File: src/rtl/ras_pkg.sv
// ras_pkg: op encodings, FSM state type and widths shared by the return-address-stack controller.
package ras_pkg;
  localparam int DEPTH_DEF = 16;
  localparam int PTR_W = 4;
  localparam int CNT_W = 5;
  typedef enum logic [1:0] {OP_NOOP = 2'b00, OP_PUSH = 2'b01, OP_POP = 2'b10, OP_POPPUSH = 2'b11} ras_op_t;
  typedef enum logic {IDLE = 1'b0, REPAIR = 1'b1} ras_state_t;
endpackage

File: src/rtl/ras_ctrl.sv
// ras_ctrl: return-address-stack pointer/occupancy control with flush checkpoint restore and one-cycle repair write.
module ras_ctrl
  import ras_pkg::*;
#(
  parameter int DEPTH = DEPTH_DEF,
  parameter int AW = 64
) (
  input  logic               clock,
  input  logic               reset,
  input  logic               stall_i,
  input  logic               req_vld_f1_i,
  input  logic [1:0]         req_op_f1_i,
  input  logic [AW-1:0]      req_dat_f1_i,
  input  logic               flush_i,
  input  logic [PTR_W-1:0]   flush_ptr_i,
  input  logic [CNT_W-1:0]   flush_cnt_i,
  input  logic               flush_repair_i,
  input  logic [AW-1:0]      flush_dat_i,
  output logic               ram_we_o,
  output logic [PTR_W-1:0]   ram_idx_o,
  output logic [AW-1:0]      ram_wdat_o,
  output logic [PTR_W-1:0]   ras_ptr_o,
  output logic [CNT_W-1:0]   ras_cnt_o,
  output logic               busy_o,
  output logic               uflow_o
);
  localparam logic [CNT_W-1:0] CNT_MAX = CNT_W'(DEPTH);
  ras_state_t state, state_nx;
  logic [PTR_W-1:0] ptr, ptr_nx;
  logic [CNT_W-1:0] cnt, cnt_nx;
  logic [AW-1:0] dat, dat_nx;
  logic we, we_nx, uf, uf_nx, accept;
  ras_op_t op;
  assign op = ras_op_t'(req_op_f1_i);
  assign accept = req_vld_f1_i & ~stall_i & ~flush_i & (state == IDLE);
  always_comb begin
    state_nx = IDLE;
    ptr_nx = ptr;
    cnt_nx = cnt;
    dat_nx = dat;
    we_nx = 1'b0;
    uf_nx = 1'b0;
    if (flush_i) begin
      ptr_nx = flush_ptr_i;
      cnt_nx = (flush_cnt_i > CNT_MAX) ? CNT_MAX : flush_cnt_i;
      if (flush_repair_i) begin
        dat_nx = flush_dat_i;
        we_nx = 1'b1;
        state_nx = REPAIR;
      end
    end else if (accept) begin
      case (op)
        OP_PUSH: begin
          ptr_nx = ptr + 1'b1;
          cnt_nx = (cnt == CNT_MAX) ? cnt : cnt + 1'b1;
          dat_nx = req_dat_f1_i;
          we_nx = 1'b1;
        end
        OP_POP: begin
          uf_nx = (cnt == '0);
          ptr_nx = (cnt == '0) ? ptr : ptr - 1'b1;
          cnt_nx = (cnt == '0) ? cnt : cnt - 1'b1;
        end
        OP_POPPUSH: begin
          cnt_nx = (cnt == '0) ? CNT_W'(1) : cnt;
          dat_nx = req_dat_f1_i;
          we_nx = 1'b1;
        end
        default: ;
      endcase
    end
  end
  // The write data register doubles as the captured repair data, so the REPAIR cycle needs no extra mux.
  always_ff @(posedge clock or posedge reset) begin
    if (reset) begin
      state <= IDLE;
      ptr <= '0;
      cnt <= '0;
      dat <= '0;
      we <= 1'b0;
      uf <= 1'b0;
    end else begin
      state <= state_nx;
      ptr <= ptr_nx;
      cnt <= cnt_nx;
      dat <= dat_nx;
      we <= we_nx;
      uf <= uf_nx;
    end
  end
  assign ram_we_o = we;
  assign ram_idx_o = ptr;
  assign ram_wdat_o = dat;
  assign ras_ptr_o = ptr;
  assign ras_cnt_o = cnt;
  assign busy_o = (state == REPAIR);
  assign uflow_o = uf;
endmodule

File: config.mk
export PLATFORM = asap7
export DESIGN_NAME = ras_ctrl
export DESIGN_NICKNAME = d
export VERILOG_FILES = /design/src/rtl/ras_pkg.sv /design/src/rtl/ras_ctrl.sv
export SDC_FILE = /design/constraint.sdc
export NUM_CORES = 1
export LEC_CHECK = 0
export BUFFER_PORTS_ARGS = -buffer_cell BUFx2_ASAP7_75t_R
export CORE_MARGIN = 0.5
export CORE_UTILIZATION = 50
export CORNER = TC
export CTS_BUF_LIST = BUFx4_ASAP7_75t_R
export DETAILED_ROUTE_END_ITERATION = 16
export PLACE_DENSITY = 0.81
export SETUP_SLACK_MARGIN = 20.0
export SLEW_MARGIN = 20
export SYNTH_ARGS = -nofsm -noshare
export SYNTH_HDL_FRONTEND = slang
export SYNTH_SLANG_ARGS = --single-unit
File: constraint.sdc
# times in ps, capacitances in fF
create_clock -name clock -period 820 [get_ports clock]
set_input_delay 41 -clock clock [delete_from_list [all_inputs] [get_ports clock]]
set_output_delay 41 -clock clock [all_outputs]
set_load 2 [all_outputs]
# Word level (Yosys, flattened, before mapping)
# Cells that the tools add are included.
[totals]
elab_cells = 57
ff_bits = 76
input_bits = 145
output_inout_bits = 80
[classes]
n_eq_ne = 8
muxes = 23
n_bitwise = 6
n_reduce_logical = 9
addsub = 4
order_cmp = 1
[op_table]
columns = ["cell", "n"]
rows = [
  ["64-bit 2-to-1 mux", 4],
  ["5-bit 2-to-1 mux", 6],
  ["5-bit one-hot mux with 3 select lines", 1],
  ["4-bit 2-to-1 mux", 3],
  ["3-bit != test (second input constant)", 3],
  ["1-bit 2-to-1 mux", 8],
  ["4-bit one-hot mux with 2 select lines", 1],
  ["3-bit AND reduction", 2],
  ["5-bit by 1-bit adder with 5-bit output (second input constant)", 1],
  ["5-bit equality test (second input constant)", 1],
  ["5-bit > comparator (second input constant)", 1],
  ["5-bit logical NOT", 1],
  ["5-bit AND reduction", 1],
  ["5-bit by 1-bit subtractor with 5-bit output (second input constant)", 1],
  ["4-bit by 1-bit adder with 4-bit output (second input constant)", 1],
  ["2-bit equality test (second input constant)", 2],
  ["2-bit nonzero test", 2],
  ["4-bit nonzero test", 1],
  ["4-bit by 1-bit subtractor with 4-bit output (second input constant)", 1],
  ["1-bit bitwise AND", 3],
  ["1-bit inverter", 3],
  ["3-bit nonzero test", 1],
  ["2-bit by 1-bit equality test with 1-bit output (second input constant)", 1],
  ["2-bit by 1-bit != test with 1-bit output (second input constant)", 1],
  ["2-bit OR reduction", 1],
]

# Logic depth before layout (Yosys ltp)
# Gate-level depths: netlist of run 1.
[depth]
ltp_word = 6
mapped_depth = 10

# Worst setup path before layout of run 1
# Ideal clock, no wire load.
[synth_path]
path_kind = "in2reg"
from = "in req_op_f1_i[0]"
to = "reg ptr[2] (netlist: ram_idx_o[2])"
n_path_buf = 1
cell_stages = 10
arrival_ps = 277.7
path_slack_ps = 523.2
required_time_ps = 800.9
path_cell_list = "BUFx3 INVx1 NAND2x1 INVx1 FAx1 INVx1 OR4x1 AO21x1 XNOR2x2 AO21x1"
[synth_via]
elab_chain_len = 4
[synth_rtl]
columns = ["item", "line_no", "rtl"]
rows = [
  ["start, declared", "ras_ctrl.sv:12", "input logic [1:0] req_op_f1_i,"],
  ["2-bit equality test or 2-bit by 1-bit equality test with 1-bit output (tied branches)", "ras_ctrl.sv:52", "case (op)"],
  ["4-bit one-hot mux with 2 select lines", "ras_ctrl.sv:52", ""],
  ["4-bit 2-to-1 mux", "ras_ctrl.sv:51", "end else if (accept) begin"],
  ["4-bit 2-to-1 mux", "ras_ctrl.sv:43", "if (flush_i) begin"],
  ["end signal, assigned", "ras_ctrl.sv:84", "ptr <= ptr_nx;"],
  ["end, declared", "ras_ctrl.sv:29", "logic [PTR_W-1:0] ptr, ptr_nx;"],
]
# Parallel ways exist; a longest one is shown, timed or not. The select of a mux whose other input is x is not followed.
# A chain may end at the register's enable or synchronous reset.

# Final worst setup path of run 1
[layout_path]
from = "in flush_i"
to = "reg dat[1] (netlist: ram_wdat_o[1])"
[layout_via]
elab_chain_len = 5
[layout_rtl]
columns = ["item", "line_no", "rtl"]
rows = [
  ["start, declared", "ras_ctrl.sv:14", "input logic flush_i,"],
  ["1-bit inverter", "ras_ctrl.sv:35", "assign accept = req_vld_f1_i & ~stall_i & ~flush_i & (state == IDLE);"],
  ["1-bit bitwise AND (2 in series)", "ras_ctrl.sv:35", ""],
  ["2-bit nonzero test (no line)", "n/a", ""],
  ["3-bit AND reduction (no line)", "n/a", ""],
  ["end signal, assigned", "ras_ctrl.sv:86", "dat <= dat_nx;"],
  ["end, declared", "ras_ctrl.sv:31", "logic [AW-1:0] dat, dat_nx;"],
]
# Parallel ways exist; a longest one is shown, timed or not.

==> flow_metrics.env, run 1 <==
export IMPL_post_cts_setup_buffers=0
export IMPL_p_per_area_nw_per_um2=3270
export IMPL_path_max_fanout=82
export IMPL_die_x_um=12.6
export IMPL_drive_above_1_share=0.548
export IMPL_htreeDepth=3
export IMPL_cts_max_path_buffers=2
export IMPL_setup_violations=0
export IMPL_design_core_area_um2=130
export IMPL_synth_cell_area_um2=67.0
export IMPL_critPathLaunch="flush_i"
export IMPL_fin_cells=890
export IMPL_vdd_drop_max_v=0.00115
export IMPL_yosysWarnings=1
export IMPL_totalWireLength_um=1450
export IMPL_worstSetupPathType="in -> reg"
export IMPL_pre_cts_ws_ps=332
export IMPL_p_leak_nw=64.1
export IMPL_relSlewSlack=0.268
export IMPL_ys_ff_latch=76
export IMPL_synth_top_area_frac=0.430
export IMPL_hold_violations=0
export IMPL_cts_buffers=9
export IMPL_drv_slew=0
export IMPL_rr_worst_depth=6
export IMPL_die_area_um2=158
export IMPL_fin_crit_ps=439
export IMPL_dpl_cell_area_um2=85.8
export IMPL_first_global_vias=5565
export IMPL_cts_hold_buffers=1
export IMPL_synthFlopType="DFFASRHQNx1"
export IMPL_via_per_inst=6.15
export IMPL_drt_pass1_iter_count=4
export IMPL_seqPwrFrac=0.391
export IMPL_antennaDiodeCount=0
export IMPL_period_share=0.535
export IMPL_rrSetupSlack_ps=529
export IMPL_tightest_slew_ps=234
export IMPL_yosysSeqAreaShare=0.430
export IMPL_numPlacedInstances=871
export IMPL_drt_iter0_drc=77
export IMPL_fin_worst_skew_ps=3.90
export IMPL_start_util=0.513
export IMPL_die_h_um=12.6
export IMPL_antenna_left=0
export IMPL_clkPwrFrac=0.215
export IMPL_nFillCells=737
export IMPL_final_area_um2=87.9
export IMPL_critPathCaptureType="flop"
export IMPL_required_ps=863
export IMPL_swShare=0.342
export IMPL_seq_area_um2=28.8
export IMPL_nets=949
export IMPL_syn_inst=522
export IMPL_worst_r2r_endpoint="ras_cnt_o[3]$_DFFE_PP0P_"
export IMPL_start_kind="input port"
export IMPL_grt_pass1_wl_um=2390
export IMPL_ios=225
export IMPL_cts_tree="done"
export IMPL_grt_overflow_total=0
export IMPL_io_buffers=224
export IMPL_synthDistinctLibCells=34
export IMPL_vias=5471
export IMPL_rsz0062_at_grt="false"
export IMPL_p_int_w=0.000189
export IMPL_cts_resized=0
export IMPL_critPathCapture="ram_wdat_o[1]$_DFFE_PP0P_"
export IMPL_switchingPower_w=0.0000983
export IMPL_avgSynthCellArea_um2=0.128
export IMPL_rows=42
export IMPL_synth_largest_area_cell="DFFASRHQNx1"
export IMPL_gp_congestion=0.555
export IMPL_final_cell_mix="225 x BUFx2, 125 x AND2x2, 87 x INVx1, 86 x AO21x1"
export IMPL_p_comb_frac=0.394
export IMPL_grt_usage=0.113
export IMPL_status="complete, no violations"
export IMPL_setup_tns_ps=0
export IMPL_grt_max_degree=83
export IMPL_cts_sinks=76
export IMPL_arrival_ps=482
export IMPL_clock_latency_ps=63
export IMPL_dpl_hpwl_um=1090
export IMPL_final_common_cell="BUFx2"
export IMPL_reg2reg_from="ras_cnt_o[1]$_DFFE_PP0P_"
export IMPL_synth_area_top_cells="DFFASRHQNx1 43%, AND2x2 16%, AO21x1 11%"
export IMPL_synthArstFlopShare=1.00
export IMPL_cap_violations=0
export IMPL_areaGrowthSynthToFinish_pct=31.3
export IMPL_clock_root_buffer="BUFx4"
export IMPL_clkTransAtPathRegs_ps=24
export IMPL_drc=0
export IMPL_worst_slack_ps=381
export IMPL_multi_input_area_um2=30.6
export IMPL_max_clock_freq_mhz=2280
export IMPL_post_drt_wl_per_cell_um=1.63
export IMPL_worstHoldPathType="in -> reg"
==> synthesized netlist by cell type, drive strengths merged, types with 2 or more instances <==
cell type,n
INV,90
DFFASRHQN,76
OR4,6
BUF,37
OA21,4
AO32,6
NOR2,3
AO21,135
AND3,3
NAND2,3
OR3,4
AOI21,2
OA211,2
XNOR2,2
AND2,134
AND4,2
FA,3
AND5,3
==> per-layer routing <==
metal / global-route usage / vias to the layer above / wire length, µm
M1: - / 2120 / -
M2: 0.237 / 2770 / 495
M3: 0.244 / 426 / 735
M4: 0.0333 / 155 / 144
M5: 0.0380 / 0 / 78
M6: 0 / 0 / 0
M7: 0 / - / 0
==> critical path, cell delays in order <==
cell and delay, ps:
BUFx2 15, BUFx3 63, INVx5 91, AND4x2 64, AOI21x1 16, INVx2 25, BUFx16f 31, BUFx12f 25
AND2x2 25, AO21x1 15
==> cells by family after synthesis <==
kind of cell / share of synthesized area
AOI/OAI and AO/OA: 0.221
xor gates and xnor gates: 0.00740
adders and majority gates: 0.00914
buffers and inverters: 0.112
DFF: 0.430
other: 0.000653
and+or+nand+nor: 0.220
==> layout make-up <==
type | count | area share
multi-input combinational | 318 | 0.348
clock inverter | 6 | 0.00448
sequential | 76 | 0.328
inverter | 90 | 0.0458
tie | 76 | 0.0378
clock buffer | 10 | 0.0116
timing repair buffer | 230 | 0.196
tap | 84 | 0.0279
==> worst min-delay path by stage <==
stage	start	slack, ps	cells after the start	end
final	flush_ptr_i[1]	4	3	ram_idx_o[1]$_DFFE_PP0P_
after global routing	flush_ptr_i[1]	3	3	ram_idx_o[1]$_DFFE_PP0P_
after CTS	flush_ptr_i[1]	4	3	ram_idx_o[1]$_DFFE_PP0P_
after detailed placement	flush_repair_i	67	2	busy_o$_DFF_PP0_
after global placement	flush_repair_i	67	2	busy_o$_DFF_PP0_
after floorplan	flush_repair_i	49	1	busy_o$_DFF_PP0_
==> power groups by stage <==
stage	logic (W)	registers (W)	clock network [W]
after floorplan	0.0000787	0.000114	0
after global placement	0.000111	0.000115	0
after detailed placement	0.000112	0.000115	0
after CTS	0.000113	0.000113	0.0000625
after global routing	0.000119	0.000113	0.0000665
final	0.000113	0.000112	0.0000619
==> sequential cells by signal, indices dropped and copies added (netlist names) <==
name        cells
busy_o          1
ram_idx_o       4
ram_wdat_o     64
ram_we_o        1
ras_cnt_o       5
uflow_o         1
==> stage by stage <==
stage | power [W] | hold slack (ps) | util
2_1_floorplan | 0.000193 | 48.6 | -
3_3_place_gp | 0.000226 | 67.0 | 0.658
3_5_place_dp | 0.000227 | 66.9 | 0.658
4_1_cts | 0.000288 | 4.19 | 0.669
5_1_grt | 0.000299 | 2.64 | 0.674
6_report | 0.000288 | 3.78 | 0.674
(Power assumes the default switching activity.)
==> inputs of run 2 (changes only) <==
--- a/config.mk
+++ b/config.mk
@@ -5,13 +5,14 @@
 export SDC_FILE = /design/constraint.sdc
 export NUM_CORES = 1
 export LEC_CHECK = 0
+export ABC_AREA = 1
 export BUFFER_PORTS_ARGS = -buffer_cell BUFx2_ASAP7_75t_R
 export CORE_MARGIN = 0.5
 export CORE_UTILIZATION = 50
 export CORNER = TC
 export CTS_BUF_LIST = BUFx4_ASAP7_75t_R
 export DETAILED_ROUTE_END_ITERATION = 16
-export PLACE_DENSITY = 0.81
+export PLACE_DENSITY = 0.8
 export SETUP_SLACK_MARGIN = 20.0
 export SLEW_MARGIN = 20
 export SYNTH_ARGS = -nofsm -noshare
==> constraint.sdc (replaced) <==
# times in ps, capacitances in fF
create_clock -name clock -period 460 [get_ports clock]
set_input_delay 23 -clock clock [delete_from_list [all_inputs] [get_ports clock]]
set_output_delay 23 -clock clock [all_outputs]
set_load 2 [all_outputs]
==> flow_metrics.env, run 2 <==
export IMPL_finalPower_w=0.000592
export IMPL_netlist_top_cells_count="85 x INVx1, 76 x AO21x1, 76 x DFFASRHQNx1, 76 x NOR2x1, 71 x AND2x2"
export IMPL_yosysMostFrequentCell="INVx1"
export IMPL_io_buffers=224
export IMPL_start_kind="input port"
export IMPL_setup_violations=0
export IMPL_swShare=0.379
export IMPL_clkPwrFrac=0.181
export IMPL_drive_above_1_share=0.505
export IMPL_die_area_um2=168
export IMPL_clock_root_buffer="BUFx4"
export IMPL_avgSynthCellArea_um2=0.129
export IMPL_switchingPower_w=0.000224
export IMPL_htreeDepth=3
export IMPL_synthFlopType="DFFASRHQNx1"
export IMPL_antennaDiodeCount=0
export IMPL_p_leak_nw=65.7
export IMPL_status="complete, no violations"
export IMPL_synth_largest_area_cell="DFFASRHQNx1"
export IMPL_grt_max_degree=43
export IMPL_p_int_w=0.000368
export IMPL_p_per_area_nw_per_um2=6140
export IMPL_seqPwrFrac=0.378
export IMPL_cap_violations=0
export IMPL_hold_violations=0
export IMPL_drt_iter0_drc=94
export IMPL_totalWireLength_um=1640
export IMPL_period_share=0.735
export IMPL_start_util=0.508
export IMPL_post_drt_wl_per_cell_um=1.64
export IMPL_first_global_vias=5918
export IMPL_drv_slew=0
export IMPL_drt_pass1_iter_count=4
export IMPL_design_core_area_um2=141
export IMPL_fin_worst_skew_ps=3.94
export IMPL_cts_buffers=9
export IMPL_worstSetupPathType="in -> reg"
export IMPL_grt_usage=0.117
export IMPL_drc=0
export IMPL_vdd_drop_max_v=0.00207
export IMPL_critPathCaptureType="flop"
export IMPL_ys_ff_latch=76
export IMPL_setup_tns_ps=0
export IMPL_largest_reg_flops=64
export IMPL_worst_slack_ps=122
export IMPL_synth_area_top_cells="DFFASRHQNx1 40%, AO21x1 9.3%, NOR2x1 9.3%"
export IMPL_fin_crit_ps=338
export IMPL_grt_overflow_total=0
export IMPL_clkTransAtPathRegs_ps=22
export IMPL_path_cells="BUFx2, INVx6, NAND2x2, NOR2x1, AO21x2, BUFx6f, NOR2x1, AO21x2"
export IMPL_yosysWarnings=1
export IMPL_max_clock_freq_mhz=2960
export IMPL_path_max_fanout=42
export IMPL_worstHoldPathType="in -> reg"
export IMPL_synthDistinctLibCells=30
export IMPL_critPathTopFamily="buffers and inverters"
export IMPL_areaGrowthSynthToFinish_pct=34.5
export IMPL_via_per_inst=6.07
export IMPL_cp_slowest_cell="AO21x2"
export IMPL_syn_inst=554
export IMPL_rrSetupSlack_ps=141
export IMPL_nets=1052
export IMPL_cts_sinks=76
export IMPL_required_ps=504
export IMPL_yosysSeqAreaShare=0.402
export IMPL_vias=6053
export IMPL_ios=225
export IMPL_pre_cts_ws_ps=69.2
export IMPL_cts_max_path_buffers=2
export IMPL_die_x_um=13.0
export IMPL_relSlewSlack=0.500
export IMPL_die_h_um=13.0
export IMPL_final_util=0.683
export IMPL_synth_top_area_frac=0.402
export IMPL_tightest_slew_ps=160
export IMPL_path_buf_inv=3
export IMPL_dpl_hpwl_um=1190
export IMPL_synthArstFlopShare=1.00
export IMPL_final_common_cell="BUFx2"
export IMPL_gp_congestion=0.598
export IMPL_rows=44
export IMPL_p_comb_frac=0.442
export IMPL_cts_tree="done"
export IMPL_grt_pass1_wl_um=2520
export IMPL_rsz0062_at_grt="false"
export IMPL_antenna_left=0
export IMPL_max_stage_delay_ps=70
export IMPL_final_cell_mix="294 x BUFx2, 84 x INVx1"
export IMPL_clock_latency_ps=62
export IMPL_arrival_ps=382
export IMPL_synth_cell_area_um2=71.6
## run 2: layout make-up
type                    count  area, µm²
tie cells                  76       3.32
inverters                  90       4.10
clock inverters             7      0.437
fillers                   757       44.8
multi-input cells         351       34.1
well taps                  88       2.57
flip-flops and latches     76       28.8
repair buffers            300       22.1
clock buffers               9      0.919
## run 2: timing repair
| item | in CTS | in global routing |
|---|---|---|
| hold buffers | 62 | 8 |
| setup buffers | 0 | 0 |
| endpoints found under the hold margin | 93 | 8 |
| gates resized for setup | 0 | 0 |
## run 2: worst min-delay path: cells and delay by family
kind | cells | cell delay (ps)
compound gates | 1 | 21
buf+inv | 1 | 15
simple gates | 2 | 21
## run 2: final timing paths
check	from	end	cells past startpoint
hold reg to reg	ram_wdat_o[3]$_DFFE_PP0P_	ram_wdat_o[3]$_DFFE_PP0P_	2
setup reg to reg	busy_o$_DFF_PP0_	ram_wdat_o[31]$_DFFE_PP0P_	6
max in group asynchronous	reset	ram_wdat_o[38]$_DFFE_PP0P_	4
min in group asynchronous	reset	ram_wdat_o[31]$_DFFE_PP0P_	3
hold / removal	flush_cnt_i[2]	ras_cnt_o[2]$_DFFE_PP0P_	4
setup / recovery	flush_i	ram_wdat_o[31]$_DFFE_PP0P_	8
## run 2: cell families after synthesis
kind of cell | Yosys count | share of synthesized area
compound gates | 153 | 0.207
xor+xnor | 6 | 0.0134
fa+ha+maj | 3 | 0.00855
buf+inv | 126 | 0.121
flops | 76 | 0.402
other cells | 1 | 0.000611
simple gates | 189 | 0.247
## run 2: stage by stage
step | area, µm² | hold slack, ps | std cells
final | 96.3 | 2.12 | 997
after global routing | 96.3 | 0.631 | 997
after CTS | 95.7 | 0.00722 | 989
after detailed placement | 89.9 | 47.5 | 911
after global placement | 89.9 | 49.3 | 911
after floorplan | 74.9 | 30.0 | 629
## run 2: power groups by stage
stage                     Combinational, W  Clock (W)  Sequential (W)
final                             0.000261   0.000107        0.000224
after floorplan                   0.000188          0        0.000225
after global routing              0.000273   0.000114        0.000226
after detailed placement          0.000250          0        0.000228
after CTS                         0.000260   0.000108        0.000224
after global placement            0.000246          0        0.000227
## run 2: routing by layer
layer  vias up  GRT usage  wire length (µm)
M1        2330          -                 -
M2        3104      0.251               553
M3         458      0.245               810
M4         161     0.0306               169
M5           0     0.0423               103
M6           0          0                 0
M7           -          0                 0
==> inputs of run 3 (changes only) <==
--- a/config.mk
+++ b/config.mk
@@ -5,14 +5,14 @@
 export SDC_FILE = /design/constraint.sdc
 export NUM_CORES = 1
 export LEC_CHECK = 0
-export ABC_AREA = 1
+export ABC_AREA = 0
 export BUFFER_PORTS_ARGS = -buffer_cell BUFx2_ASAP7_75t_R
 export CORE_MARGIN = 0.5
-export CORE_UTILIZATION = 50
+export CORE_UTILIZATION = 46
 export CORNER = TC
 export CTS_BUF_LIST = BUFx4_ASAP7_75t_R
 export DETAILED_ROUTE_END_ITERATION = 16
-export PLACE_DENSITY = 0.8
+export PLACE_DENSITY = 0.78
 export SETUP_SLACK_MARGIN = 20.0
 export SLEW_MARGIN = 20
 export SYNTH_ARGS = -nofsm -noshare
==> constraint.sdc (replaced) <==
# times in ps, capacitances in fF
create_clock -name clock -period 290 [get_ports clock]
set_input_delay 14.5 -clock clock [delete_from_list [all_inputs] [get_ports clock]]
set_output_delay 14.5 -clock clock [all_outputs]
set_load 2 [all_outputs]
==> flow_metrics.env, run 3 (same netlist as run 1, synthesis figures left out) <==
export IMPL_clock_latency_ps=63
export IMPL_die_h_um=13.1
export IMPL_die_area_um2=171
export IMPL_final_cell_mix="261 x BUFx2, 125 x AND2x2, 85 x INVx1, 85 x AO21x1"
export IMPL_drc=0
export IMPL_die_x_um=13.1
export IMPL_rows=44
export IMPL_p_per_area_nw_per_um2=9080
export IMPL_vias=5701
export IMPL_largest_reg_flops=64
export IMPL_cap_violations=0
export IMPL_rr_worst_depth=7
export IMPL_setup_tns_ps=0
export IMPL_drv_slew=0
export IMPL_drt_pass1_iter_count=4
export IMPL_worst_r2r_endpoint="ras_cnt_o[2]$_DFFE_PP0P_"
export IMPL_totalWireLength_um=1520
export IMPL_worstHoldPathType="in -> async"
export IMPL_max_stage_delay_ps=70
export IMPL_relSlewSlack=0.456
export IMPL_p_leak_nw=67.5
export IMPL_fin_worst_skew_ps=3.22
export IMPL_ios=225
export IMPL_first_global_vias=5610
export IMPL_arrival_ps=324
export IMPL_grt_pass1_wl_um=2360
export IMPL_period_share=0.957
export IMPL_clock_root_buffer="BUFx4"
export IMPL_hold_violations=0
export IMPL_path_buf_inv=2
export IMPL_critPathTopFamily="compound AO/OA/AOI/OAI gates"
export IMPL_design_core_area_um2=142
export IMPL_dpl_hpwl_um=1110
export IMPL_critPathCaptureType="flop"
export IMPL_status="complete, no violations"
export IMPL_rrSetupSlack_ps=13
export IMPL_io_buffers=224
export IMPL_path_common_cell="BUFx3"
export IMPL_cts_tree="done"
export IMPL_max_clock_freq_mhz=3600
export IMPL_finalPower_w=0.000831
export IMPL_wl_m4_um=182
export IMPL_via_per_inst=6.06
export IMPL_worstSetupPathType="reg -> reg"
export IMPL_fin_crit_ps=277
export IMPL_post_drt_wl_per_cell_um=1.61
export IMPL_drive_above_1_share=0.577
export IMPL_path_cells="BUFx3, BUFx3, AND4x1, NOR2x1, OA211x2, NOR3x1, OA21x2"
export IMPL_nets=995
export IMPL_grt_overflow_total=0
export IMPL_tightest_slew_ps=174
export IMPL_wl_m2_um=489
export IMPL_htreeDepth=3
export IMPL_vdd_drop_max_v=0.00278
export IMPL_antenna_left=0
export IMPL_final_common_cell="BUFx2"
export IMPL_grt_max_degree=77
export IMPL_clkTransAtPathRegs_ps=24
export IMPL_setup_violations=0
export IMPL_cts_max_path_buffers=2
export IMPL_grt_usage=0.109
export IMPL_antennaDiodeCount=0
export IMPL_cts_buffers=9
export IMPL_m3_length_um=754
export IMPL_reg2reg_from="ras_cnt_o[1]$_DFFE_PP0P_"
export IMPL_cts_sinks=76
export IMPL_start_util=0.470
export IMPL_areaGrowthSynthToFinish_pct=36.6
export IMPL_gp_congestion=0.579
export IMPL_rsz0062_at_grt="true"
export IMPL_drt_iter0_drc=91
export IMPL_cp_slowest_cell="DFFASRHQNx1"
export IMPL_required_ps=336
export IMPL_start_kind="flop"
export IMPL_path_max_fanout=7
## run 3: changes by cell type in the layout (fill, tap and decap cells not counted), moves of 5 or more
cell / before / now
AND2x2: 71 / 125
AND2x4: 0 / 9
AO21x1: 76 / 85
AO21x2: 55 / 50
AO32x1: 0 / 6
AOI21x1: 7 / 2
BUFx2: 294 / 261
BUFx3: 4 / 11
NAND2x1: 21 / 3
NAND3x1: 10 / 0
NOR2x1: 76 / 2
OAI21x1: 10 / 1
OR4x1: 0 / 6
## run 3: final cells by class
type / count / area [µm²]
Clock buffer: 11 / 1.12
Clock inverter: 5 / 0.350
Fill cell: 747 / 50.9
Inverter: 90 / 4.07
Multi-Input combinational cell: 318 / 30.7
Sequential cell: 76 / 28.8
Tap cell: 88 / 2.57
Tie cell: 76 / 3.32
Timing Repair Buffer: 276 / 20.5
## run 3: report_power, final
part | total (W) | switching, W | internal [W]
clock | 0.000180 | 0.000106 | 0.0000740
sequential | 0.000318 | 0.0000174 | 0.000300
combinational | 0.000333 | 0.000157 | 0.000175
total | 0.000831 | 0.000281 | 0.000549
## run 3: routing by layer
layer  GRT usage  vias up  share of wire
M7             0        -              0
M6             0        0              0
M5        0.0403        0          0.057
M4        0.0345      147           0.12
M3         0.232      453           0.50
M2         0.225     2889           0.32
M1             -     2212              -
## run 3: worst min-delay path, stage by stage
cell and delay (ps):
BUFx2 15, BUFx2 18, INVx2 6, BUFx6f 43
## run 3: worst max path at each step
| stage | from | to | slack, ps | depth (start not counted) |
|---|---|---|---|---|
| final | ras_cnt_o[1]$_DFFE_PP0P_ | ras_cnt_o[2]$_DFFE_PP0P_ | 13 | 7 |
| after global routing | ras_cnt_o[1]$_DFFE_PP0P_ | ras_cnt_o[3]$_DFFE_PP0P_ | 7 | 6 |
| after CTS | ras_cnt_o[0]$_DFFE_PP0P_ | ras_cnt_o[3]$_DFFE_PP0P_ | 15 | 6 |
| after detailed placement | ras_cnt_o[1]$_DFFE_PP0P_ | ras_cnt_o[3]$_DFFE_PP0P_ | 7 | 6 |
| after global placement | ras_cnt_o[1]$_DFFE_PP0P_ | ras_cnt_o[3]$_DFFE_PP0P_ | 16 | 6 |
| after floorplan | ras_cnt_o[0]$_DFFE_PP0P_ | ras_cnt_o[3]$_DFFE_PP0P_ | 19 | 6 |
## run 3: per-stage QoR
| stage | hold WS (ps) | util | cells | worst slack, ps | instance area [µm²] |
|---|---|---|---|---|---|
| after detailed placement | 39.4 | 0.611 | 885 | 6.78 | 87.0 |
| final | 0.500 | 0.642 | 940 | 12.5 | 91.5 |
| after global routing | 0.00258 | 0.642 | 940 | 6.98 | 91.5 |
| after global placement | 39.1 | 0.611 | 885 | 15.5 | 87.0 |
| after CTS | 0.124 | 0.634 | 925 | 14.9 | 90.3 |
| after floorplan | 22.1 | - | 597 | 19.5 | 70.2 |
## run 3: timing repair
item,CTS,global route
hold buffers,22,15
setup endpoints to repair,1,14
setup buffers,2,0
gates resized for setup,1,5
endpoints found under the hold margin,91,15
pin swaps,3,6
